This design was run with modified .lib files in place of the original ASAP7 PDK's. Gate delays, capacitances and power were changed (see the excerpt below), so these are not the results of the original ASAP7. The PDK's .lef, .gds and wire RC files are unchanged.

$ cat config.mk
export PLATFORM = asap7
export DESIGN_NAME = flash_axi_master_flat
export DESIGN_NICKNAME = d
export VERILOG_FILES = /design/src/rtl/flash_axim_pkg.sv /design/src/rtl/flash_axi_master_if.sv /design/src/rtl/flash_axim_wait_cnt.sv /design/src/rtl/flash_axi_master.sv /design/src/flat_wrapper.sv
export SDC_FILE = /design/constraint.sdc
export NUM_CORES = 1
export LEC_CHECK = 0
export ABC_CLOCK_PERIOD_IN_PS = 770
export BUFFER_PORTS_ARGS = -buffer_cell BUFx2_ASAP7_75t_R
export CORE_MARGIN = 1
export CORE_UTILIZATION = 54
export CORNER = TC
export DETAILED_ROUTE_END_ITERATION = 10
export GPL_ROUTABILITY_DRIVEN = 0
export PLACE_DENSITY = 0.86
export SYNTH_ARGS = -nofsm -noshare
export SYNTH_HDL_FRONTEND = slang
export SYNTH_SLANG_ARGS = --single-unit
export TC_NLDM_LIB_FILES = /design/modified/asap7sc7p5t_AO_RVT_TT_nldm_211120.lib /design/modified/asap7sc7p5t_INVBUF_RVT_TT_nldm_220122.lib /design/modified/asap7sc7p5t_OA_RVT_TT_nldm_211120.lib /design/modified/asap7sc7p5t_SIMPLE_RVT_TT_nldm_211120.lib /design/modified/asap7sc7p5t_SEQ_RVT_TT_nldm_220123.lib
$ cat constraint.sdc
# times in ps, capacitances in fF
create_clock -name ACLK -period 770 [get_ports ACLK]
set_input_delay 154 -clock ACLK [delete_from_list [all_inputs] [get_ports ACLK]]
set_output_delay 154 -clock ACLK [all_outputs]
set_load 1 [all_outputs]
$ cat src/rtl/flash_axim_pkg.sv
// flash_axim_pkg: shared definitions for the flash AXI4-Lite master.
//   - request op encodings
//   - flash slave address-bit op encoding positions
//   - FSM state enum
//   - fixed PROT / STRB values
//   - op_addr(): builds the encoded AXI address for a request
package flash_axim_pkg;

    typedef enum logic [1:0] {
        OP_READ    = 2'b00,
        OP_WRITE   = 2'b01,
        OP_ERASE_A = 2'b10,
        OP_ERASE_B = 2'b11
    } op_t;

    localparam int OPBIT_RW  = 24;
    localparam int OPBIT_ERA = 25;
    localparam int OPBIT_ERB = 26;

    typedef enum logic [3:0] {
        ST_IDLE,
        ST_RD_A,
        ST_RD_D,
        ST_WR_AW,
        ST_WR_B,
        ST_ER_A,
        ST_ER_BUSY,
        ST_ER_DONE,
        ST_RSP
    } state_t;

    localparam logic [2:0] DEF_PROT  = 3'b000;
    localparam logic [3:0] DEF_WSTRB = 4'hF;

    // The flash slave decodes the operation from a single high address bit
    // above the 24-bit byte address.
    function automatic logic [31:0] op_addr(input op_t op, input logic [23:0] addr);
        logic [31:0] a;
        a = {8'h00, addr};
        case (op)
            OP_ERASE_A: a[OPBIT_ERA] = 1'b1;
            OP_ERASE_B: a[OPBIT_ERB] = 1'b1;
            default:    a[OPBIT_RW]  = 1'b1;
        endcase
        return a;
    endfunction

endpackage

$ cat src/rtl/flash_axi_master_if.sv
// flash_axi_master_if: AXI4-Lite bus between the flash master and the flash
// controller slave port.
//   master modport: drives AW/W/AR channels and BREADY/RREADY
//   slave  modport: drives AWREADY/WREADY/ARREADY and the B/R channels
interface flash_axi_master_if;

    logic [31:0] AWADDR;
    logic        AWVALID;
    logic [2:0]  AWPROT;
    logic        AWREADY;

    logic [31:0] WDATA;
    logic [3:0]  WSTRB;
    logic        WVALID;
    logic        WREADY;

    logic        BVALID;
    logic [1:0]  BRESP;
    logic        BREADY;

    logic [31:0] ARADDR;
    logic        ARVALID;
    logic [2:0]  ARPROT;
    logic        ARREADY;

    logic        RVALID;
    logic [31:0] RDATA;
    logic [1:0]  RRESP;
    logic        RREADY;

    modport master (
        output AWADDR, AWVALID, AWPROT, input AWREADY,
        output WDATA, WSTRB, WVALID, input WREADY,
        input BVALID, BRESP, output BREADY,
        output ARADDR, ARVALID, ARPROT, input ARREADY,
        input RVALID, RDATA, RRESP, output RREADY
    );

    modport slave (
        input AWADDR, AWVALID, AWPROT, output AWREADY,
        input WDATA, WSTRB, WVALID, output WREADY,
        output BVALID, BRESP, input BREADY,
        input ARADDR, ARVALID, ARPROT, output ARREADY,
        output RVALID, RDATA, RRESP, input RREADY
    );

endinterface

$ cat src/rtl/flash_axim_wait_cnt.sv
// flash_axim_wait_cnt: down-counter measuring how long the FSM has sat in
// its current state.
//   ACLK, ARESET : clock, synchronous active-high reset
//   state        : current FSM state; any change reloads the counter
//   limit        : number of cycles allowed in the current state
//   expired      : high in the limit-th cycle spent in the current state
//
// The state change is seen one cycle late (state vs. its registered copy),
// so the reload value is limit-2 and the reload cycle itself counts as the
// first cycle in the state.
module flash_axim_wait_cnt
    import flash_axim_pkg::*;
#(
    parameter int W = 32
) (
    input  logic         ACLK,
    input  logic         ARESET,
    input  state_t       state,
    input  logic [W-1:0] limit,
    output logic         expired
);

    state_t       st_q;
    logic [W-1:0] cnt;
    logic         load;

    assign load = (state != st_q);

    always_ff @(posedge ACLK) begin
        if (ARESET) begin
            st_q <= ST_IDLE;
            cnt  <= '0;
        end else begin
            st_q <= state;
            if (load) begin
                cnt <= (limit > W'(1)) ? (limit - W'(2)) : '0;
            end else if (cnt != '0) begin
                cnt <= cnt - W'(1);
            end
        end
    end

    assign expired = load ? (limit <= W'(1)) : (cnt == '0);

endmodule

$ cat src/rtl/flash_axi_master.sv
// flash_axi_master: single-outstanding request interface to AXI4-Lite
// master for the flash controller (read / write / erase-A / erase-B).
//   ACLK, ARESET          : clock, synchronous active-high reset
//   req_valid/req_ready   : request handshake; req_op, req_addr, req_wdata
//   rsp_valid             : one-cycle response pulse with rsp_rdata, rsp_err
//   busy                  : a request is in progress
//   axi                   : AXI4-Lite master port (flash_axi_master_if.master)
// Build option: define FLASH_AXIM_TIMEOUT_EN to abort any wait state that
// lasts TIMEOUT_CYCLES with an error response.
//
// state      | meaning
// -----------+-----------------------------------------------------------
// ST_IDLE    | req_ready high, waiting for a request
// ST_RD_A    | ARVALID high until ARREADY
// ST_RD_D    | RREADY high until RVALID, capture data/resp
// ST_WR_AW   | AWVALID and WVALID high, each dropped on its own handshake
// ST_WR_B    | BREADY high until BVALID
// ST_ER_A    | AWVALID high (no W) until AWREADY
// ST_ER_BUSY | wait for AWREADY low (erase started) within the busy window
// ST_ER_DONE | wait for AWREADY high (erase finished)
// ST_RSP     | rsp_valid pulse, then back to idle
module flash_axi_master
    import flash_axim_pkg::*;
#(
    parameter int TIMEOUT_CYCLES    = 1000000,
    parameter int ERASE_BUSY_WINDOW = 64
) (
    input  logic                     ACLK,
    input  logic                     ARESET,
    input  logic                     req_valid,
    output logic                     req_ready,
    input  logic [1:0]               req_op,
    input  logic [23:0]              req_addr,
    input  logic [31:0]              req_wdata,
    output logic                     rsp_valid,
    output logic [31:0]              rsp_rdata,
    output logic                     rsp_err,
    output logic                     busy,
    flash_axi_master_if.master       axi
);

    localparam logic [31:0] ERASE_LIMIT = 32'(ERASE_BUSY_WINDOW);
    localparam logic [31:0] TMO_LIMIT   = 32'(TIMEOUT_CYCLES);

    state_t      state;
    logic        aw_valid, w_valid, b_ready, ar_valid, r_ready;
    logic [31:0] aw_addr, w_data, ar_addr;
    logic [31:0] cnt_limit;
    logic        cnt_expired;
    logic        aw_hs, w_hs;

    assign axi.AWADDR  = aw_addr;
    assign axi.AWVALID = aw_valid;
    assign axi.AWPROT  = DEF_PROT;
    assign axi.WDATA   = w_data;
    assign axi.WSTRB   = DEF_WSTRB;
    assign axi.WVALID  = w_valid;
    assign axi.BREADY  = b_ready;
    assign axi.ARADDR  = ar_addr;
    assign axi.ARVALID = ar_valid;
    assign axi.ARPROT  = DEF_PROT;
    assign axi.RREADY  = r_ready;

    assign aw_hs = aw_valid & axi.AWREADY;
    assign w_hs  = w_valid & axi.WREADY;

    // One counter serves both the erase busy window and the wait timeout.
    assign cnt_limit = (state == ST_ER_BUSY) ? ERASE_LIMIT : TMO_LIMIT;

    flash_axim_wait_cnt #(.W(32)) u_wait_cnt (
        .ACLK    (ACLK),
        .ARESET  (ARESET),
        .state   (state),
        .limit   (cnt_limit),
        .expired (cnt_expired)
    );

    always_ff @(posedge ACLK) begin
        if (ARESET) begin
            state     <= ST_IDLE;
            req_ready <= 1'b1;
            busy      <= 1'b0;
            rsp_valid <= 1'b0;
            rsp_rdata <= '0;
            rsp_err   <= 1'b0;
            aw_valid  <= 1'b0;
            aw_addr   <= '0;
            w_valid   <= 1'b0;
            w_data    <= '0;
            b_ready   <= 1'b0;
            ar_valid  <= 1'b0;
            ar_addr   <= '0;
            r_ready   <= 1'b0;
        end else begin
            case (state)
                ST_IDLE: begin
                    if (req_valid) begin
                        req_ready <= 1'b0;
                        busy      <= 1'b1;
                        case (op_t'(req_op))
                            OP_READ: begin
                                ar_valid <= 1'b1;
                                ar_addr  <= op_addr(op_t'(req_op), req_addr);
                                state    <= ST_RD_A;
                            end
                            OP_WRITE: begin
                                aw_valid <= 1'b1;
                                aw_addr  <= op_addr(op_t'(req_op), req_addr);
                                w_valid  <= 1'b1;
                                w_data   <= req_wdata;
                                state    <= ST_WR_AW;
                            end
                            default: begin
                                aw_valid <= 1'b1;
                                aw_addr  <= op_addr(op_t'(req_op), req_addr);
                                state    <= ST_ER_A;
                            end
                        endcase
                    end
                end
                ST_RD_A: begin
                    if (axi.ARREADY) begin
                        ar_valid <= 1'b0;
                        ar_addr  <= '0;
                        r_ready  <= 1'b1;
                        state    <= ST_RD_D;
                    end
                end
                ST_RD_D: begin
                    if (axi.RVALID) begin
                        r_ready   <= 1'b0;
                        rsp_valid <= 1'b1;
                        rsp_rdata <= axi.RDATA;
                        rsp_err   <= (axi.RRESP != 2'b00);
                        state     <= ST_RSP;
                    end
                end
                ST_WR_AW: begin
                    if (aw_hs) begin
                        aw_valid <= 1'b0;
                        aw_addr  <= '0;
                    end
                    if (w_hs) begin
                        w_valid <= 1'b0;
                    end
                    if ((aw_hs || !aw_valid) && (w_hs || !w_valid)) begin
                        b_ready <= 1'b1;
                        state   <= ST_WR_B;
                    end
                end
                ST_WR_B: begin
                    if (axi.BVALID) begin
                        b_ready   <= 1'b0;
                        rsp_valid <= 1'b1;
                        rsp_rdata <= '0;
                        rsp_err   <= (axi.BRESP != 2'b00);
                        state     <= ST_RSP;
                    end
                end
                ST_ER_A: begin
                    if (axi.AWREADY) begin
                        aw_valid <= 1'b0;
                        aw_addr  <= '0;
                        state    <= ST_ER_BUSY;
                    end
                end
                ST_ER_BUSY: begin
                    // AWREADY dropping is the slave's only sign the erase began.
                    if (!axi.AWREADY) begin
                        state <= ST_ER_DONE;
                    end else if (cnt_expired) begin
                        rsp_valid <= 1'b1;
                        rsp_rdata <= '0;
                        rsp_err   <= 1'b1;
                        state     <= ST_RSP;
                    end
                end
                ST_ER_DONE: begin
                    if (axi.AWREADY) begin
                        rsp_valid <= 1'b1;
                        rsp_rdata <= '0;
                        rsp_err   <= 1'b0;
                        state     <= ST_RSP;
                    end
                end
                ST_RSP: begin
                    rsp_valid <= 1'b0;
                    rsp_rdata <= '0;
                    rsp_err   <= 1'b0;
                    req_ready <= 1'b1;
                    busy      <= 1'b0;
                    state     <= ST_IDLE;
                end
                default: begin
                    state <= ST_IDLE;
                end
            endcase

`ifdef FLASH_AXIM_TIMEOUT_EN
            // Overrides the case above. ER_BUSY already has its own bound.
            if (state != ST_IDLE && state != ST_RSP && state != ST_ER_BUSY && cnt_expired) begin
                aw_valid  <= 1'b0;
                aw_addr   <= '0;
                w_valid   <= 1'b0;
                b_ready   <= 1'b0;
                ar_valid  <= 1'b0;
                ar_addr   <= '0;
                r_ready   <= 1'b0;
                rsp_valid <= 1'b1;
                rsp_rdata <= '0;
                rsp_err   <= 1'b1;
                state     <= ST_RSP;
            end
`endif
        end
    end

endmodule

$ cat src/flat_wrapper.sv
// flat-port wrapper written by rule: the top's interface ports become plain ports
module flash_axi_master_flat import flash_axim_pkg::*;
#(
    parameter int TIMEOUT_CYCLES    = 1000000,
    parameter int ERASE_BUSY_WINDOW = 64
)
  (ACLK, ARESET, req_valid, req_ready, req_op, req_addr, req_wdata, rsp_valid, rsp_rdata, rsp_err, busy, axi_AWADDR, axi_AWVALID, axi_AWPROT, axi_AWREADY, axi_WDATA, axi_WSTRB, axi_WVALID, axi_WREADY, axi_BVALID, axi_BRESP, axi_BREADY, axi_ARADDR, axi_ARVALID, axi_ARPROT, axi_ARREADY, axi_RVALID, axi_RDATA, axi_RRESP, axi_RREADY);
  flash_axi_master_if axi_i ();
  input  logic ACLK;
  input  logic ARESET;
  input  logic req_valid;
  output logic req_ready;
  input  logic [1:0] req_op;
  input  logic [23:0] req_addr;
  input  logic [31:0] req_wdata;
  output logic rsp_valid;
  output logic [31:0] rsp_rdata;
  output logic rsp_err;
  output logic busy;
  output wire logic [$bits(axi_i.AWADDR)-1:0] axi_AWADDR;
  output wire logic [$bits(axi_i.AWVALID)-1:0] axi_AWVALID;
  output wire logic [$bits(axi_i.AWPROT)-1:0] axi_AWPROT;
  input wire logic [$bits(axi_i.AWREADY)-1:0] axi_AWREADY;
  output wire logic [$bits(axi_i.WDATA)-1:0] axi_WDATA;
  output wire logic [$bits(axi_i.WSTRB)-1:0] axi_WSTRB;
  output wire logic [$bits(axi_i.WVALID)-1:0] axi_WVALID;
  input wire logic [$bits(axi_i.WREADY)-1:0] axi_WREADY;
  input wire logic [$bits(axi_i.BVALID)-1:0] axi_BVALID;
  input wire logic [$bits(axi_i.BRESP)-1:0] axi_BRESP;
  output wire logic [$bits(axi_i.BREADY)-1:0] axi_BREADY;
  output wire logic [$bits(axi_i.ARADDR)-1:0] axi_ARADDR;
  output wire logic [$bits(axi_i.ARVALID)-1:0] axi_ARVALID;
  output wire logic [$bits(axi_i.ARPROT)-1:0] axi_ARPROT;
  input wire logic [$bits(axi_i.ARREADY)-1:0] axi_ARREADY;
  input wire logic [$bits(axi_i.RVALID)-1:0] axi_RVALID;
  input wire logic [$bits(axi_i.RDATA)-1:0] axi_RDATA;
  input wire logic [$bits(axi_i.RRESP)-1:0] axi_RRESP;
  output wire logic [$bits(axi_i.RREADY)-1:0] axi_RREADY;
  assign axi_AWADDR = axi_i.AWADDR;
  assign axi_AWVALID = axi_i.AWVALID;
  assign axi_AWPROT = axi_i.AWPROT;
  assign axi_i.AWREADY = axi_AWREADY;
  assign axi_WDATA = axi_i.WDATA;
  assign axi_WSTRB = axi_i.WSTRB;
  assign axi_WVALID = axi_i.WVALID;
  assign axi_i.WREADY = axi_WREADY;
  assign axi_i.BVALID = axi_BVALID;
  assign axi_i.BRESP = axi_BRESP;
  assign axi_BREADY = axi_i.BREADY;
  assign axi_ARADDR = axi_i.ARADDR;
  assign axi_ARVALID = axi_i.ARVALID;
  assign axi_ARPROT = axi_i.ARPROT;
  assign axi_i.ARREADY = axi_ARREADY;
  assign axi_i.RVALID = axi_RVALID;
  assign axi_i.RDATA = axi_RDATA;
  assign axi_i.RRESP = axi_RRESP;
  assign axi_RREADY = axi_i.RREADY;
  flash_axi_master #(.TIMEOUT_CYCLES(TIMEOUT_CYCLES), .ERASE_BUSY_WINDOW(ERASE_BUSY_WINDOW)) u_core (.ACLK(ACLK), .ARESET(ARESET), .req_valid(req_valid), .req_ready(req_ready), .req_op(req_op), .req_addr(req_addr), .req_wdata(req_wdata), .rsp_valid(rsp_valid), .rsp_rdata(rsp_rdata), .rsp_err(rsp_err), .busy(busy), .axi(axi_i));
endmodule
$ cat asap7_excerpts/config.mk
# Excerpt of asap7/config.mk
# The design's config.mk overrides what is set with ?=.
export DONT_USE_CELLS          = *x1p*_ASAP7* *xp*_ASAP7*
export DONT_USE_CELLS          += SDF* ICG*
export MIN_ROUTING_LAYER       ?= M2
export MIN_CLK_ROUTING_LAYER   ?= M4
export MAX_ROUTING_LAYER       ?= M7
$ cat asap7_excerpts/tech.lef
# Excerpt of asap7/lef/asap7_tech_1x_201209.lef
LAYER M2
  TYPE ROUTING ;
  DIRECTION HORIZONTAL ;
  WIDTH 0.018 ;
  PITCH 0.045 0.036 ;
END M2
LAYER M3
  TYPE ROUTING ;
  DIRECTION VERTICAL ;
  PITCH 0.036 ;
  WIDTH 0.018 ;
END M3
LAYER M4
  TYPE ROUTING ;
  DIRECTION HORIZONTAL ;
  PITCH 0.048 ;
  WIDTH 0.024 ;
END M4
LAYER M5
  TYPE ROUTING ;
  DIRECTION VERTICAL ;
  PITCH 0.048 ;
  WIDTH 0.024 ;
END M5
LAYER M6
  TYPE ROUTING ;
  DIRECTION HORIZONTAL ;
  PITCH 0.064 ;
  WIDTH 0.032 ;
END M6
LAYER M7
  TYPE ROUTING ;
  DIRECTION VERTICAL ;
  PITCH 0.064 ;
  WIDTH 0.032 ;
  TYPE ROUTING ;
  DIRECTION VERTICAL ;
END M7
# Excerpt of asap7/lef/asap7sc7p5t_28_R_1x_220121a.lef
SITE asap7sc7p5t
  CLASS CORE ;
  SIZE 0.054 BY 0.270 ;
END asap7sc7p5t
$ cat asap7_excerpts/setRC.tcl
# Excerpt of asap7/setRC.tcl
# kohm/um and fF/um, for estimates until the routed wires are extracted.
set_layer_rc -layer M2 -resistance 4.62311E-02 -capacitance 1.84542E-01
set_layer_rc -layer M3 -resistance 3.63251E-02 -capacitance 1.53955E-01
set_layer_rc -layer M4 -resistance 2.03083E-02 -capacitance 1.89434E-01
set_layer_rc -layer M5 -resistance 1.93005E-02 -capacitance 1.71593E-01
set_layer_rc -layer M6 -resistance 1.18619E-02 -capacitance 1.76146E-01
set_layer_rc -layer M7 -resistance 1.25311E-02 -capacitance 1.47030E-01
set_wire_rc -signal -resistance 3.23151E-02 -capacitance 1.73323E-01
set_wire_rc -clock -resistance 5.13971E-02 -capacitance 1.44549E-01
$ cat asap7_excerpts/modified/cells.lib
/* modified .lib (not the original values) */
/* Excerpt of the modified library that the flow read. It holds, for a selection of cell families,
   the type with the most instances after synthesis (run 1). It also covers part of the worst setup
   path after synthesis (run 1). Some of that path's arcs have their delay table, with only the
   index points near the path's slews and loads. Of an arc's conditions, only those that set its
   delay on the path are kept. The other tables are samples, cut to their first index points. All
   files have the units and conditions of the first. Everything else is left out. */
/* /design/modified/asap7sc7p5t_AO_RVT_TT_nldm_211120.lib (modified) */
library (asap7sc7p5t_AO_RVT_TT_nldm_211120) {
  delay_model : table_lookup;
  capacitive_load_unit (1,ff);
  leakage_power_unit : "1pW";
  time_unit : "1ps";
  voltage_unit : "1V";
  nom_voltage : 0.7;
  lu_table_template (delay_template_7x7_x1) {
    variable_1 : input_net_transition;
    variable_2 : total_output_net_capacitance;
  }
  cell (AO21x1_ASAP7_75t_R) {
    area : 0.08748;
    leakage_power () {
      value : 240.239;
    }
    pin (Y) {
      direction : output;
      function : "(A1 * A2) + (B)";
    }
    pin (A1) {
      direction : input;
      capacitance : 0.695031;
      rise_capacitance : 0.695031;
      fall_capacitance : 0.684349;
    }
    pin (A2) {
      direction : input;
      capacitance : 0.712525;
      rise_capacitance : 0.712525;
      fall_capacitance : 0.712012;
    }
    pin (B) {
      direction : input;
      capacitance : 0.713421;
      rise_capacitance : 0.705637;
      fall_capacitance : 0.713421;
    }
  }
  cell (AO21x2_ASAP7_75t_R) {
    area : 0.10206;
    pin (Y) {
      direction : output;
      function : "(A1 * A2) + (B)";
      timing () {
        related_pin : "B";
        timing_sense : positive_unate;
        timing_type : combinational;
        when : "(!A1 * A2)";
        cell_rise (delay_template_7x7_x1) {
          index_1 ("10, 20, 40");
          index_2 ("1.44, 2.88");
          values ( \
            "31.5798, 37.5427", \
            "37.4538, 43.3689", \
            "46.6475, 52.5121" \
          );
        }
      }
    }
    pin (A1) {
      direction : input;
      capacitance : 0.695424;
      rise_capacitance : 0.695424;
      fall_capacitance : 0.685957;
    }
    pin (A2) {
      direction : input;
      capacitance : 0.71475;
      rise_capacitance : 0.71475;
      fall_capacitance : 0.714247;
    }
    pin (B) {
      direction : input;
      capacitance : 0.715558;
      rise_capacitance : 0.706507;
      fall_capacitance : 0.715558;
    }
  }
}
/* /design/modified/asap7sc7p5t_INVBUF_RVT_TT_nldm_220122.lib (modified) */
library (asap7sc7p5t_INVBUF_RVT_TT_nldm_211120) {
  lu_table_template (delay_template_7x7_x1) {
    variable_1 : input_net_transition;
    variable_2 : total_output_net_capacitance;
  }
  power_lut_template (power_template_7x7_x1) {
    variable_1 : input_transition_time;
    variable_2 : total_output_net_capacitance;
  }
  cell (BUFx2_ASAP7_75t_R) {
    area : 0.0729;
    leakage_power () {
      value : 237.381;
    }
    pin (Y) {
      direction : output;
      function : "A";
    }
    pin (A) {
      direction : input;
      capacitance : 0.657163;
      rise_capacitance : 0.657163;
      fall_capacitance : 0.657103;
    }
  }
  cell (BUFx3_ASAP7_75t_R) {
    area : 0.08748;
    pin (Y) {
      direction : output;
      function : "A";
      timing () {
        related_pin : "A";
        timing_sense : positive_unate;
        timing_type : combinational;
        cell_rise (delay_template_7x7_x1) {
          index_1 ("20, 40, 80");
          index_2 ("5.76, 11.52, 23.04");
          values ( \
            "43.9464, 56.6608, 81.7091", \
            "52.6971, 65.5716, 90.5933", \
            "64.4797, 77.3642, 102.432" \
          );
        }
      }
    }
    pin (A) {
      direction : input;
      capacitance : 0.774396;
      rise_capacitance : 0.774396;
      fall_capacitance : 0.774366;
    }
  }
  cell (INVx1_ASAP7_75t_R) {
    area : 0.04374;
    leakage_power () {
      value : 70.0876;
    }
    pin (Y) {
      direction : output;
      function : "!A";
      timing () {
        related_pin : "A";
        timing_sense : negative_unate;
        timing_type : combinational;
        cell_rise (delay_template_7x7_x1) {
          index_1 ("5, 10, 20");
          index_2 ("0.72, 1.44, 2.88");
          values ( \
            "8.42672, 12.0063, 19.0021", \
            "10.6132, 14.1714, 21.1217", \
            "14.1437, 18.6277, 25.8208" \
          );
        }
      }
      internal_power () {
        related_pin : "A";
        rise_power (power_template_7x7_x1) {
          index_1 ("5, 10, 20");
          index_2 ("0.72, 1.44");
          values ( \
            "0.106987, 0.109786", \
            "0.102289, 0.104929", \
            "0.100641, 0.102311" \
          );
        }
      }
    }
    pin (A) {
      direction : input;
      capacitance : 0.657124;
      rise_capacitance : 0.657124;
      fall_capacitance : 0.656826;
    }
  }
}
/* /design/modified/asap7sc7p5t_OA_RVT_TT_nldm_211120.lib (modified) */
library (asap7sc7p5t_OA_RVT_TT_nldm_211120) {
  lu_table_template (delay_template_7x7_x1) {
    variable_1 : input_net_transition;
    variable_2 : total_output_net_capacitance;
  }
  cell (OA211x2_ASAP7_75t_R) {
    area : 0.11664;
    pin (Y) {
      direction : output;
      function : "(A1 * B * C) + (A2 * B * C)";
      timing () {
        related_pin : "A1";
        timing_sense : positive_unate;
        timing_type : combinational;
        cell_rise (delay_template_7x7_x1) {
          index_1 ("20, 40, 80, 160");
          index_2 ("1.44, 2.88");
          values ( \
            "41.7975, 47.4635", \
            "49.6573, 55.3464", \
            "61.1468, 66.94", \
            "76.3426, 82.3014" \
          );
        }
      }
    }
    pin (A1) {
      direction : input;
      capacitance : 0.629639;
      rise_capacitance : 0.623229;
      fall_capacitance : 0.629639;
    }
    pin (A2) {
      direction : input;
      capacitance : 0.666811;
      rise_capacitance : 0.66648;
      fall_capacitance : 0.666811;
    }
    pin (B) {
      direction : input;
      capacitance : 0.508017;
      rise_capacitance : 0.508017;
      fall_capacitance : 0.499938;
    }
    pin (C) {
      direction : input;
      capacitance : 0.521746;
      rise_capacitance : 0.521746;
      fall_capacitance : 0.510654;
    }
  }
  cell (OA21x2_ASAP7_75t_R) {
    area : 0.10206;
    leakage_power () {
      value : 256.064;
    }
    pin (Y) {
      direction : output;
      function : "(A1 * B) + (A2 * B)";
    }
    pin (A1) {
      direction : input;
      capacitance : 0.715542;
      rise_capacitance : 0.705817;
      fall_capacitance : 0.715542;
    }
    pin (A2) {
      direction : input;
      capacitance : 0.754509;
      rise_capacitance : 0.753262;
      fall_capacitance : 0.754509;
    }
    pin (B) {
      direction : input;
      capacitance : 0.738724;
      rise_capacitance : 0.738724;
      fall_capacitance : 0.728993;
    }
  }
}
/* /design/modified/asap7sc7p5t_SIMPLE_RVT_TT_nldm_211120.lib (modified) */
library (asap7sc7p5t_SIMPLE_RVT_TT_nldm_211120) {
  lu_table_template (delay_template_7x7_x1) {
    variable_1 : input_net_transition;
    variable_2 : total_output_net_capacitance;
  }
  power_lut_template (power_template_7x7_x1) {
    variable_1 : input_transition_time;
    variable_2 : total_output_net_capacitance;
  }
  cell (AND3x1_ASAP7_75t_R) {
    area : 0.08748;
    leakage_power () {
      value : 234.771;
    }
    pin (Y) {
      direction : output;
      function : "(A * B * C)";
    }
    pin (A) {
      direction : input;
      capacitance : 0.754886;
      rise_capacitance : 0.754051;
      fall_capacitance : 0.754886;
    }
    pin (B) {
      direction : input;
      capacitance : 0.707859;
      rise_capacitance : 0.707859;
      fall_capacitance : 0.692609;
    }
    pin (C) {
      direction : input;
      capacitance : 0.706931;
      rise_capacitance : 0.706931;
      fall_capacitance : 0.690275;
    }
  }
  cell (AND5x2_ASAP7_75t_R) {
    area : 0.2916;
    pin (Y) {
      direction : output;
      function : "(A * B * C * D * E)";
      timing () {
        related_pin : "A";
        timing_sense : positive_unate;
        timing_type : combinational;
        cell_rise (delay_template_7x7_x1) {
          index_1 ("20, 40, 80");
          index_2 ("5.76, 11.52");
          values ( \
            "64.4258, 83.4514", \
            "71.9837, 91.0103", \
            "82.3902, 101.959" \
          );
        }
      }
    }
    pin (A) {
      direction : input;
      capacitance : 1.27669;
      rise_capacitance : 1.2692;
      fall_capacitance : 1.27669;
    }
    pin (B) {
      direction : input;
      capacitance : 1.21468;
      rise_capacitance : 1.21468;
      fall_capacitance : 1.17098;
    }
    pin (C) {
      direction : input;
      capacitance : 1.25161;
      rise_capacitance : 1.25161;
      fall_capacitance : 1.20707;
    }
    pin (D) {
      direction : input;
      capacitance : 1.21295;
      rise_capacitance : 1.21295;
      fall_capacitance : 1.16055;
    }
    pin (E) {
      direction : input;
      capacitance : 1.19672;
      rise_capacitance : 1.19672;
      fall_capacitance : 1.14637;
    }
  }
  cell (NAND2x1_ASAP7_75t_R) {
    area : 0.08748;
    leakage_power () {
      value : 209.842;
    }
    pin (Y) {
      direction : output;
      function : "(!A) + (!B)";
      timing () {
        related_pin : "A";
        timing_sense : negative_unate;
        timing_type : combinational;
        cell_rise (delay_template_7x7_x1) {
          index_1 ("5, 10, 20");
          index_2 ("0.72, 1.44");
          values ( \
            "15.0468, 19.3449", \
            "17.5341, 21.9733", \
            "22.8385, 27.194" \
          );
        }
      }
    }
    pin (A) {
      direction : input;
      capacitance : 1.21793;
      rise_capacitance : 1.21793;
      fall_capacitance : 1.17338;
    }
    pin (B) {
      direction : input;
      capacitance : 1.21811;
      rise_capacitance : 1.21628;
      fall_capacitance : 1.21811;
    }
  }
  cell (NOR2x1_ASAP7_75t_R) {
    area : 0.08748;
    leakage_power () {
      value : 121.453;
    }
    pin (Y) {
      direction : output;
      function : "(!A * !B)";
      timing () {
        related_pin : "A";
        timing_sense : negative_unate;
        timing_type : combinational;
        cell_rise (delay_template_7x7_x1) {
          index_1 ("5, 10, 20");
          index_2 ("0.72, 1.44");
          values ( \
            "11.2054, 14.5927", \
            "13.0207, 16.4348", \
            "15.903, 19.702" \
          );
        }
      }
      internal_power () {
        related_pin : "B";
        rise_power (power_template_7x7_x1) {
          index_1 ("5, 10");
          index_2 ("0.72, 1.44, 2.88");
          values ( \
            "0.132287, 0.13488, 0.136743", \
            "0.128093, 0.132082, 0.133189" \
          );
        }
      }
    }
    pin (A) {
      direction : input;
      capacitance : 1.28174;
      rise_capacitance : 1.23359;
      fall_capacitance : 1.28174;
    }
    pin (B) {
      direction : input;
      capacitance : 1.30199;
      rise_capacitance : 1.30199;
      fall_capacitance : 1.29883;
    }
  }
  cell (OR3x1_ASAP7_75t_R) {
    area : 0.08748;
    leakage_power () {
      value : 133.362;
    }
    pin (Y) {
      direction : output;
      function : "(A) + (B) + (C)";
      timing () {
        related_pin : "A";
        timing_sense : positive_unate;
        timing_type : combinational;
        cell_rise (delay_template_7x7_x1) {
          index_1 ("5, 10, 20");
          index_2 ("0.72, 1.44");
          values ( \
            "14.7682, 18.1652", \
            "16.6282, 20.0187", \
            "19.8195, 23.2182" \
          );
        }
      }
    }
    pin (A) {
      direction : input;
      capacitance : 0.786707;
      rise_capacitance : 0.786707;
      fall_capacitance : 0.783918;
    }
    pin (B) {
      direction : input;
      capacitance : 0.735572;
      rise_capacitance : 0.720518;
      fall_capacitance : 0.735572;
    }
    pin (C) {
      direction : input;
      capacitance : 0.735953;
      rise_capacitance : 0.719494;
      fall_capacitance : 0.735953;
    }
  }
  cell (TIEHIx1_ASAP7_75t_R) {
    area : 0.04374;
    leakage_power () {
      value : 1.99041;
    }
    pin (H) {
      direction : output;
      function : "1";
    }
  }
  cell (XNOR2x1_ASAP7_75t_R) {
    area : 0.17496;
    pin (Y) {
      direction : output;
      function : "(A * B) + (!A * !B)";
      timing () {
        related_pin : "A";
        timing_sense : positive_unate;
        timing_type : combinational;
        when : "B";
        cell_rise (delay_template_7x7_x1) {
          index_1 ("20, 40");
          index_2 ("0.72, 1.44, 2.88");
          values ( \
            "48.8009, 53.0317, 60.3771", \
            "59.4672, 64.0257, 71.4164" \
          );
        }
      }
    }
    pin (A) {
      direction : input;
      capacitance : 1.61073;
      rise_capacitance : 1.57554;
      fall_capacitance : 1.61073;
    }
    pin (B) {
      direction : input;
      capacitance : 1.60733;
      rise_capacitance : 1.59577;
      fall_capacitance : 1.60733;
    }
  }
  cell (XNOR2x2_ASAP7_75t_R) {
    area : 0.16038;
    leakage_power () {
      value : 347.709;
    }
    pin (Y) {
      direction : output;
      function : "(A * B) + (!A * !B)";
    }
    pin (A) {
      direction : input;
      capacitance : 1.03101;
      rise_capacitance : 1.0265;
      fall_capacitance : 1.03101;
    }
    pin (B) {
      direction : input;
      capacitance : 0.996769;
      rise_capacitance : 0.996769;
      fall_capacitance : 0.885916;
    }
  }
}
/* /design/modified/asap7sc7p5t_SEQ_RVT_TT_nldm_220123.lib (modified) */
library (asap7sc7p5t_SEQ_RVT_TT_nldm_220123) {
  lu_table_template (delay_template_7x7) {
    variable_1 : input_net_transition;
    variable_2 : total_output_net_capacitance;
  }
  power_lut_template (passive_power_template_7x1) {
    variable_1 : input_transition_time;
  }
  cell (DFFHQNx1_ASAP7_75t_R) {
    area : 0.2916;
    leakage_power () {
      value : 280.279;
    }
    pin (QN) {
      direction : output;
      function : "IQN";
      timing () {
        related_pin : "CLK";
        timing_sense : non_unate;
        timing_type : rising_edge;
        cell_rise (delay_template_7x7) {
          index_1 ("5, 10");
          index_2 ("1.44, 2.88, 5.76");
          values ( \
            "65.7333, 75.8125, 92.7132", \
            "67.9319, 78.0133, 94.9117" \
          );
        }
      }
    }
    pin (CLK) {
      direction : input;
      capacitance : 0.474736;
      rise_capacitance : 0.474467;
      fall_capacitance : 0.474736;
      internal_power () {
        when : "(!D * !QN)";
        fall_power (passive_power_template_7x1) {
          index_1 ("5, 10, 20");
          values ( \
            "0.573837, 0.570405, 0.564506" \
          );
        }
      }
    }
    pin (D) {
      direction : input;
      capacitance : 0.558822;
      rise_capacitance : 0.558822;
      fall_capacitance : 0.555706;
    }
    ff (IQN,IQNN) {
      clocked_on : "CLK";
      next_state : "!D";
    }
  }
}
Results with the modified .lib:
Cells and area after synthesis (run 1), for the excerpt's cell types
{"cell": "INVx1", "n": 176, "area_um2": 7.698}
{"cell": "DFFHQNx1", "n": 167, "area_um2": 48.697}
{"cell": "NOR2x1", "n": 104, "area_um2": 9.098}
{"cell": "AND3x1", "n": 73, "area_um2": 6.386}
{"cell": "BUFx2", "n": 70, "area_um2": 5.103}
{"cell": "OA21x2", "n": 69, "area_um2": 7.042}
{"cell": "AO21x1", "n": 46, "area_um2": 4.024}
{"cell": "OA211x2", "n": 40, "area_um2": 4.666}
{"cell": "OR3x1", "n": 37, "area_um2": 3.237}
{"cell": "AO21x2", "n": 31, "area_um2": 3.164}
{"cell": "NAND2x1", "n": 26, "area_um2": 2.274}
{"cell": "XNOR2x2", "n": 14, "area_um2": 2.245}
{"cell": "XNOR2x1", "n": 4, "area_um2": 0.700}
{"cell": "BUFx3", "n": 4, "area_um2": 0.350}
{"cell": "AND5x2", "n": 1, "area_um2": 0.292}
{"cell": "TIEHIx1", "n": 1, "area_um2": 0.044}
{"cell": "types not in the excerpt (22)", "n": 118, "area_um2": 13.764}
{"cell": "total", "n": 981, "area_um2": 118.783}

Slew, load and delay along the worst setup path after synthesis (run 1)
OpenSTA, ideal clock, no wires.
{"block": "synth_path_start", "path_type": "register to register", "launch_clk_at_ps": 0.0}
{"cell": "DFFHQNx1", "pins": "CLK to QN", "edge_in_out": "rise to rise", "input_slew_ps": 0.0, "load_cap_fF": 1.48, "arc_delay_ps": 63.8}
{"cell": "BUFx6f", "pins": "A to Y", "edge_in_out": "rise to rise", "input_slew_ps": 31.9, "load_cap_fF": 8.20, "arc_delay_ps": 43.9}
{"cell": "XNOR2x1", "pins": "A to Y", "edge_in_out": "rise to rise", "input_slew_ps": 27.5, "load_cap_fF": 0.76, "arc_delay_ps": 53.0}
{"cell": "AND4x1", "pins": "A to Y", "edge_in_out": "rise to rise", "input_slew_ps": 39.0, "load_cap_fF": 0.77, "arc_delay_ps": 51.3}
{"cell": "BUFx3", "pins": "A to Y", "edge_in_out": "rise to rise", "input_slew_ps": 22.8, "load_cap_fF": 7.32, "arc_delay_ps": 48.6}
{"cell": "AND5x2", "pins": "A to Y", "edge_in_out": "rise to rise", "input_slew_ps": 41.8, "load_cap_fF": 4.51, "arc_delay_ps": 68.3}
{"cell": "OA211x2", "pins": "A1 to Y", "edge_in_out": "rise to rise", "input_slew_ps": 44.1, "load_cap_fF": 1.48, "arc_delay_ps": 51.0}
{"cell": "BUFx6f", "pins": "A to Y", "edge_in_out": "rise to rise", "input_slew_ps": 20.7, "load_cap_fF": 6.56, "arc_delay_ps": 37.3}
{"cell": "BUFx6f", "pins": "A to Y", "edge_in_out": "rise to rise", "input_slew_ps": 23.0, "load_cap_fF": 7.08, "arc_delay_ps": 38.9}
{"cell": "AND3x1", "pins": "B to Y", "edge_in_out": "rise to rise", "input_slew_ps": 24.3, "load_cap_fF": 0.71, "arc_delay_ps": 39.3}
{"cell": "AO21x2", "pins": "B to Y", "edge_in_out": "rise to rise", "input_slew_ps": 19.6, "load_cap_fF": 0.56, "arc_delay_ps": 33.6}
{"block": "synth_path_end", "arrival_time_ps": 529.1, "t_required_ps": 743.0, "path_slack_ps": 213.9}

Results with the modified .lib:
==> results_dict.tcl, run 1 <==
set metrics [dict create \
    status "finished, final reports clean" \
    required_ps 918 \
    ir_drop_mv 3.188 \
    cp.arrival_ps 851 \
    p_leak_nw 211.1 \
    post-route-drc-count 0 \
    die_w_um 16.83 \
    final.setup.tns_ps 0 \
    grt_usage 0.1060 \
    end_kind "register" \
    crit_top_cell "AO21x2" \
    dp_slack_ps 88.17 \
    dp.cells 1267 \
    critPathKind "reg2reg" \
    avgSynthCellArea_um2 0.1211 \
    startpoint "u_core.state[2]" \
    rows 54 \
    die-height_um 16.83 \
    grt_pass1_wl_mm 3.976 \
    timing.final.crit_share 0.9120 \
    fin_crit_ps 702.2 \
    grt_pass1_vias 8132 \
    synth-warning-count 1 \
    cts.sinks 167 \
    multi_input_area_um2 55.21 \
    layout-drive-gt1-share 0.4005 \
    final_nets 1280 \
    power_mw 1.185 \
    design_area_um2 139.8 \
    diodes 0 \
    crit_slowest_cell "AO21x2" \
    viasPerCell 6.834 \
    cp_num_buf_inv 1 \
    hpwl_mm 1.836 \
    clockRootBuffer "BUFx4" \
    synth_ff_type "DFFHQNx1" \
    skew_ps 11.46 \
    core_area_um2 215.7 \
    port-buffer-count 228 \
    drv_cap 0 \
    ys_seq_area_frac 0.4100 \
    synth_area_um2 118.8 \
    syn_to_final_growth_pct 17.71 \
    dieArea_um2 283.3 \
    worstSkewPairLatency_ps 160 \
    critical-path-top-delay-family "compound AO/OA/AOI/OAI gates" \
    drt-pass1-iter-count 4 \
    ys_seq_elements 167 \
    grt_max_degree 56 \
    cts_hold_buf 0 \
    hold_start "req_wdata[6]" \
    ios 249 \
    synthCells 981 \
    cts_buffers 17 \
    async_flop_share 0 \
    ant_nets 0 \
    startpoint_type "register" \
    cts_max_level 4 \
    fillers 1117 \
    hold_viol_final 0 \
    drt_iter0_markers 242 \
    cts_buffer_depth 2 \
    cp_max_fo 34 \
    powerDensity_mw_per_mm2 8478 \
    report.final.slew_viol_count 0 \
    hold-worst-slack_ps 38.65 \
    cts_post_setup_buffers_inserted 0 \
    vias 8878 \
    tightest_slew_ps 262.4 \
    hold_path_class "in2reg" \
    cts_tree "done" \
    slew_headroom 0.1801 \
    worstPathCellList "XNOR2x1 > AND4x1 > AND5x2 > INVx2 > AO21x2 > AO21x2" \
    clk_pin_slew_ps 32 \
    regToRegStartpoint "u_core.state[2]" \
    start_util 0.5506 \
    postRouteWirelength_mm 2.540 \
    fin_ws_ps 67.78 \
    final_cell_count_no_fill 1299 \
    cts_resized 0 \
    regArea_um2 48.70 \
    placed_cell_area_um2 134.0 \
    final_core_util 0.6481 \
    ys_types 38 \
    critical-path-max-stage-delay_ps 146 \
    gr-total-overflow 0 \
    setup_violations 0 \
    max_freq_ghz 1.424 \
    wl_per_cell_um 1.955 \
    rsz0062_at_grt "no" \
]
==> final cells by class <==
type	count	share of cell area
clock inverters	11	0.01053
inverters	177	0.05568
well taps	108	0.02252
tie cells	20	0.006257
clock buffers	21	0.03076
multi-input cells	550	0.3949
repair buffers	245	0.1311
flip-flops and latches	167	0.3483
==> cells in the final DEF (no fill, tap or decap), types with 2 or more instances in the layout <==
cell / instances
AOI21x1: 17
INVx1: 176
AND4x1: 21
AND3x1: 73
OAI21x1: 4
TIEHIx1: 4
INVx5: 5
AO221x1: 2
NAND2x1: 26
OR4x1: 3
OA22x2: 2
BUFx2: 227
OR3x1: 37
AO21x1: 46
INVx3: 2
NAND3x1: 3
BUFx6f: 5
BUFx16f: 2
AOI211x1: 4
BUFx10: 16
OA211x2: 40
AND5x1: 2
OA21x2: 69
TIELOx1: 16
DFFHQNx1: 167
AO21x2: 31
AND2x2: 28
CKINVDCx5p33: 2
OR2x2: 5
XNOR2x1: 4
OR5x1: 4
NOR2x1: 104
XNOR2x2: 14
XOR2x2: 5
BUFx3: 14
==> layer usage <==
layer / vias up / wire length (um) / share of wire / GRT usage
M1: 3515 / - / - / -
M2: 4563 / 933 / 0.37 / 0.2502
M3: 648 / 1188 / 0.47 / 0.2028
M4: 152 / 291 / 0.11 / 0.03186
M5: 0 / 127 / 0.050 / 0.03400
M6: 0 / 0 / 0 / 0
M7: - / 0 / 0 / 0
==> kinds of logic (layout without fill, tap and decap cells) <==
logic type      Yosys count  in the layout  share of synthesized area
buf+inv                 262            454                     0.1245
xor+xnor                 23             23                    0.03155
simple gates            308            308                     0.2365
flops                   167            167                     0.4100
compound gates          219            219                     0.1968
other cells               2             20                  0.0007365
==> worst paths after layout <==
check	endpoint	slack, ps	cells past startpoint
max	u_core.rsp_rdata[28]	68	6
min	u_core.axi.WDATA[6]	39	2
max reg2reg	u_core.rsp_rdata[28]	68	6
min reg2reg	u_core.axi.ARADDR[26]	77	2
==> state kept, by name (all words and copies together) (netlist names), 4 cells and up <==
name	count
u_core.axi.WDATA	32
u_core.rsp_rdata	32
u_core.u_wait_cnt.cnt	32
u_core.axi.ARADDR	27
u_core.axi.AWADDR	27
u_core.state	4
u_core.u_wait_cnt.st_q	4
==> Yosys cell counts, types with 3 or more instances <==
| cell type | n | area, um^2 |
|---|---|---|
| BUFx6f | 10 | 1.458 |
| NAND3x1 | 3 | 0.4811 |
| AOI211x1 | 4 | 0.6998 |
| NAND2x1 | 26 | 2.274 |
| XOR2x2 | 5 | 0.8019 |
| BUFx3 | 4 | 0.3499 |
| OAI21x1 | 4 | 0.4666 |
| AND2x2 | 28 | 2.449 |
| OR5x1 | 4 | 0.4666 |
| NOR2x1 | 104 | 9.098 |
| BUFx2 | 70 | 5.103 |
| AOI21x1 | 17 | 1.983 |
| AND3x1 | 73 | 6.386 |
| XNOR2x1 | 4 | 0.6998 |
| OR4x1 | 3 | 0.3062 |
| OR3x1 | 37 | 3.237 |
| AO21x2 | 31 | 3.164 |
| AND4x1 | 21 | 2.143 |
| AO21x1 | 46 | 4.024 |
| XNOR2x2 | 14 | 2.245 |
| OR2x2 | 5 | 0.4374 |
| DFFHQNx1 | 167 | 48.70 |
| OA211x2 | 40 | 4.666 |
| INVx1 | 176 | 7.698 |
| OA21x2 | 69 | 7.042 |
==> where the power goes <==
| part | internal (mW) | switching, mW | total [mW] | leakage, nW |
|---|---|---|---|---|
| clock network | 0.0796 | 0.111 | 0.191 | 13.0 |
| logic | 0.202 | 0.359 | 0.560 | 153 |
| registers | 0.376 | 0.0586 | 0.434 | 45.2 |
| total | 0.657 | 0.528 | 1.19 | 211 |
Power figures use the tool's default switching activity.
==> run 2: changes to the inputs <==
--- a/config.mk
+++ b/config.mk
@@ -7,8 +7,10 @@
 export LEC_CHECK = 0
 export ABC_CLOCK_PERIOD_IN_PS = 770
 export BUFFER_PORTS_ARGS = -buffer_cell BUFx2_ASAP7_75t_R
+export CELL_PAD_IN_SITES_DETAIL_PLACEMENT = 0
+export CELL_PAD_IN_SITES_GLOBAL_PLACEMENT = 1
 export CORE_MARGIN = 1
-export CORE_UTILIZATION = 54
+export CORE_UTILIZATION = 41
 export CORNER = TC
 export DETAILED_ROUTE_END_ITERATION = 10
 export GPL_ROUTABILITY_DRIVEN = 0
Results with the modified .lib:
==> run 2 against run 1 <==
Against the previous run: critical endpoint is now u_core.rsp_valid; critical path depth is 1 higher; combinational power about the same; clock skew down 0.83 ps; worst setup slack improved by 55 ps; non-clock buffer count unchanged; core utilization down 15 points; sequential power about the same; die area up 28%; total power about the same.
==> results_dict.tcl, run 2 (synthesis results as in run 1) <==
set metrics [dict create \
    status "finished, final reports clean" \
    cts_hold_buf 0 \
    worstSkewPairLatency_ps 160 \
    post-route-drc-count 0 \
    cts_post_setup_buffers_inserted 0 \
    diodes 0 \
    startpoint_type "register" \
    syn_to_final_growth_pct 18.04 \
    p_leak_nw 210.9 \
    grt_pass1_wl_mm 4.054 \
    grt_max_degree 57 \
    postRouteWirelength_mm 2.615 \
    final.setup.tns_ps 0 \
    ios 249 \
    final_cell_mix "BUFx2, INVx1, DFFHQNx1" \
    cts_buffer_depth 2 \
    core_area_um2 283.8 \
    report.final.slew_viol_count 0 \
    drv_cap 0 \
    cp_max_fo 34 \
    rows 62 \
    cts_resized 0 \
    layout_commonest_cell "BUFx2" \
    die_w_um 19.02 \
    grt_usage 0.08559 \
    final_nets 1280 \
    setup_violations 0 \
    multi_input_area_um2 55.21 \
    clk_pin_slew_ps 34 \
    viasPerCell 6.711 \
    vias 8818 \
    ant_nets 0 \
    timing.final.crit_share 0.8405 \
    regArea_um2 48.70 \
    hold_path_class "in2reg" \
    required_ps 906 \
    cts_tree "done" \
    slew_headroom 0.1720 \
    powerDensity_mw_per_mm2 8454 \
    drt-pass1-iter-count 3 \
    gr-total-overflow 0 \
    rsz0062_at_grt "no" \
    die-height_um 19.02 \
    hpwl_mm 1.864 \
    grt_pass1_vias 8074 \
    drt_iter0_markers 248 \
    dieArea_um2 361.8 \
    fillers 1540 \
    dp_slack_ps 135.1 \
    cts_max_level 4 \
    layout-drive-gt1-share 0.4008 \
    fin_ws_ps 122.8 \
    hold_viol_final 0 \
    start_util 0.4185 \
    wl_per_cell_um 1.990 \
    cts.sinks 167 \
    tightest_slew_ps 265.0 \
    cts_buffers 17 \
    ir_drop_mv 3.542 \
    clockRootBuffer "BUFx4" \
    critPathKind "reg2reg" \
    fin_crit_ps 647.2 \
    port-buffer-count 228 \
    end_kind "register" \
    skew_ps 10.63 \
    final_core_util 0.4940 \
    max_freq_ghz 1.545 \
    cp.arrival_ps 783 \
]
==> run 2: changes by cell type in the layout (fill, tap and decap cells not counted) <==
cell	previous run	this run
BUFx3	14	15
BUFx5	1	0
BUFx6f	5	3
BUFx8	0	1
CKINVDCx5p33	2	1
CKINVDCx6p67	0	1
INVx1	176	175
INVx3	2	4
INVx5	5	1
INVx6	1	4
==> run 2: final timing paths <==
check                                      startpoint  slack [ps]  depth (start not counted)                     to
worst max-delay path                  u_core.state[2]         123                          7       u_core.rsp_valid
worst min-delay path                    req_wdata[20]          37                          2   u_core.axi.WDATA[20]
worst max register to register        u_core.state[2]         123                          7       u_core.rsp_valid
worst min register to register  u_core.axi.ARADDR[26]          78                          2  u_core.axi.ARADDR[26]
==> run 2: per-layer routing <==
layer | share of wire | vias to the layer above | global-route usage | wire length, um
M5 | 0.052 | 2 | 0.03224 | 136
M2 | 0.42 | 4593 | 0.2057 | 1087
M3 | 0.44 | 557 | 0.1572 | 1150
M4 | 0.091 | 154 | 0.02588 | 239
M1 | - | 3512 | - | -
M6 | 0 | 0 | 0 | 0
M7 | 0 | - | 0 | 0
==> run 2: critical path, cell delays in order (launching register included) <==
cell and delay, ps:
DFFHQNx1 127, XNOR2x1 79, AND4x1 69, AND5x2 63
INVx2 20, AO21x2 136, BUFx3 86, AOI21x1 26
==> run 2: layout make-up <==
class                           count  share of cell area
Inverter                          177             0.05553
Sequential cell                   167              0.3473
Clock buffer                       20             0.02984
Multi-Input combinational cell    550              0.3938
Clock inverter                     11             0.01102
Tap cell                          124             0.02579
Timing Repair Buffer              245              0.1305
Tie cell                           20            0.006239
==> run 2: stage by stage <==
step / instance area [um^2] / instances / power, mW / hold slack [ps]
final: 140.2 / 1314 / 1.185 / 36.53
after global routing: 140.2 / 1314 / 1.229 / 28.50
after CTS: 140.2 / 1314 / 1.189 / 35.06
after detailed placement: 134.5 / 1283 / 1.006 / 78.09
after global placement: 134.5 / 1283 / 1.002 / 78.02
after floorplan: 119.6 / 999 / 0.9341 / 75.58
==> run 2: where the power goes <==
part	internal (mW)	total, mW	switching [mW]	leakage (nW)
Clock	0.0786	0.192	0.114	12.9
Combinational	0.202	0.561	0.359	153
Sequential	0.376	0.432	0.0566	45.2
==> run 3: changes to the inputs <==
--- a/config.mk
+++ b/config.mk
@@ -5,16 +5,16 @@
 export SDC_FILE = /design/constraint.sdc
 export NUM_CORES = 1
 export LEC_CHECK = 0
-export ABC_CLOCK_PERIOD_IN_PS = 770
+export ABC_CLOCK_PERIOD_IN_PS = 555
 export BUFFER_PORTS_ARGS = -buffer_cell BUFx2_ASAP7_75t_R
 export CELL_PAD_IN_SITES_DETAIL_PLACEMENT = 0
 export CELL_PAD_IN_SITES_GLOBAL_PLACEMENT = 1
 export CORE_MARGIN = 1
-export CORE_UTILIZATION = 41
+export CORE_UTILIZATION = 37
 export CORNER = TC
 export DETAILED_ROUTE_END_ITERATION = 10
 export GPL_ROUTABILITY_DRIVEN = 0
-export PLACE_DENSITY = 0.86
+export PLACE_DENSITY = 0.82
 export SYNTH_ARGS = -nofsm -noshare
 export SYNTH_HDL_FRONTEND = slang
 export SYNTH_SLANG_ARGS = --single-unit
==> constraint.sdc (replaced) <==
# times in ps, capacitances in fF
create_clock -name ACLK -period 555 [get_ports ACLK]
set_input_delay 111 -clock ACLK [delete_from_list [all_inputs] [get_ports ACLK]]
set_output_delay 111 -clock ACLK [all_outputs]
set_load 1 [all_outputs]
Results with the modified .lib:
==> run 3 against run 2 <==
Against the previous run: flip-flop and latch count unchanged; fmax up 20%; die area up 9.6%; largest cell class unchanged; largest power group unchanged.
==> results_dict.tcl, run 3 (synthesis results as in run 1) <==
set metrics [dict create \
    reg2reg_depth 7 \
    die_w_um 19.92 \
    end_kind "register" \
    timing.final.crit_share 0.9698 \
    fin_crit_ps 538.3 \
    drt-pass1-iter-count 4 \
    p_switching_mw 0.7319 \
    final.setup.tns_ps 0 \
    final_nets 1358 \
    critical-path-max-stage-delay_ps 95 \
    required_ps 707 \
    vias 9099 \
    diodes 0 \
    final_core_util 0.4614 \
    viasPerCell 6.499 \
    dieArea_um2 396.7 \
    hold_path_class "in2reg" \
    fin_ws_ps 16.75 \
    rows 66 \
    start_util 0.3729 \
    r2r_slack_ps 17 \
    netSwitchingFraction 0.4376 \
    core_area_um2 318.5 \
    p_comb_frac 0.501 \
    slew_headroom 0.2499 \
    post-route-drc-count 0 \
    pwr-share-seq 0.352 \
    hold_end "u_core.axi.AWADDR[15]" \
    cts_max_level 4 \
    die-height_um 19.92 \
    drv_cap 0 \
    pwr-share-clk 0.147 \
    syn_to_final_growth_pct 23.73 \
    cts.sinks 167 \
    critPathKind "reg2reg" \
    hpwl_mm 1.987 \
    clk_pin_slew_ps 31 \
    regToRegStartpoint "u_core.u_wait_cnt.cnt[0]" \
    report.final.slew_viol_count 0 \
    grt_pass1_wl_mm 4.182 \
    grt_max_degree 37 \
    worstPathCellList "AND4x1 > AND2x2 > AND5x2 > INVx2 > AO21x2 > BUFx6f > AO21x2" \
    port-buffer-count 228 \
    final_cell_mix "BUFx2, INVx1, DFFHQNx1" \
    postRouteWirelength_mm 2.730 \
    p_int_mw 0.9403 \
    setup_violations 0 \
    tightest_slew_ps 240.0 \
    r2r-end "u_core.rsp_rdata[13]" \
    cp.arrival_ps 690 \
    ir_drop_mv 4.498 \
    startpoint_type "register" \
    grt_pass1_vias 8641 \
    status "finished, final reports clean" \
    clockRootBuffer "BUFx4" \
    hold_depth 3 \
    p_leak_nw 229.5 \
    critical-path-top-delay-family "simple AND/OR/NAND/NOR gates" \
    ant_nets 0 \
    wl_per_cell_um 1.950 \
    cp_max_fo 19 \
    layout-drive-gt1-share 0.4338 \
    worstSkewPairLatency_ps 162 \
    cts_buffers 17 \
    hold_start "req_addr[15]" \
    ios 249 \
    rsz0062_at_grt "no" \
    skew_ps 9.712 \
    gr-total-overflow 0 \
    layout_commonest_cell "BUFx2" \
    hold_viol_final 0 \
    powerDensity_mw_per_mm2 11380 \
    cts_tree "done" \
    grt_usage 0.08211 \
    dp_slack_ps 24.69 \
    crit_top_cell "AO21x2" \
    max_freq_ghz 1.858 \
    crit_slowest_cell "DFFHQNx1" \
    cts_buffer_depth 2 \
    drt_iter0_markers 162 \
    cp_num_buf_inv 2 \
]
## run 3: per-layer routing
metal / up-vias / global-route usage / routed length [um]
M1: 3670 / - / -
M3: 497 / 0.1552 / 1212
M5: 5 / 0.02854 / 152
M2: 4775 / 0.1897 / 1111
M6: 0 / 0 / 2
M7: - / 0 / 0
M4: 152 / 0.02915 / 250
## run 3: how the worst max path moves through the flow
stage	from	endpoint	slack, ps	cells after the start
finish	u_core.u_wait_cnt.cnt[0]	u_core.rsp_rdata[13]	17	7
detailed placement	u_core.state[2]	u_core.rsp_rdata[4]	25	8
CTS	u_core.state[2]	u_core.rsp_rdata[6]	10	8
floorplan	u_core.state[0]	u_core.rsp_rdata[2]	5	10
global route	u_core.state[1]	u_core.rsp_rdata[6]	1	8
global placement	u_core.state[2]	u_core.rsp_rdata[5]	29	8
## run 3: power groups by stage
stage                     clock network (mW)  registers [mW]  logic [mW]
after global placement                     0           0.606       0.830
after floorplan                            0           0.601       0.697
after detailed placement                   0           0.606       0.834
after CTS                              0.250           0.589       0.840
after global routing                   0.261           0.594       0.882
final                                  0.245           0.589       0.838
## run 3: worst reg2reg max path: stages, from the launching register on
cell	delay (ps)
DFFHQNx1	95
AND4x1	82
AND2x2	49
AND5x2	81
INVx2	26
AO21x2	71
BUFx6f	60
AO21x2	66
## run 3: what timing repair did
item	in CTS	in global routing
endpoints found under the setup margin	0	14
gates resized for setup	0	1
setup buffers	0	0
hold endpoints to repair	40	13
hold buffers	33	13
## run 3: area by class of cell
type	instances	area (um^2)
Tie cell	20	0.8748
Multi-Input combinational cell	550	55.21
Clock buffer	23	4.418
Tap cell	132	3.849
Inverter	177	7.786
Sequential cell	167	48.70
Timing Repair Buffer	323	25.65
Clock inverter	8	0.4811
Fill cell	1714	171.5
## run 3: metrics by stage
stage	std cells	hold WS [ps]	area, um^2	power [mW]
after floorplan	999	75.58	119.6	1.298
after global placement	1323	78.67	138.7	1.436
after CTS	1387	1.794	146.0	1.679
final	1400	8.025	147.0	1.672
after global routing	1400	0.06405	147.0	1.737
after detailed placement	1323	77.91	138.7	1.440
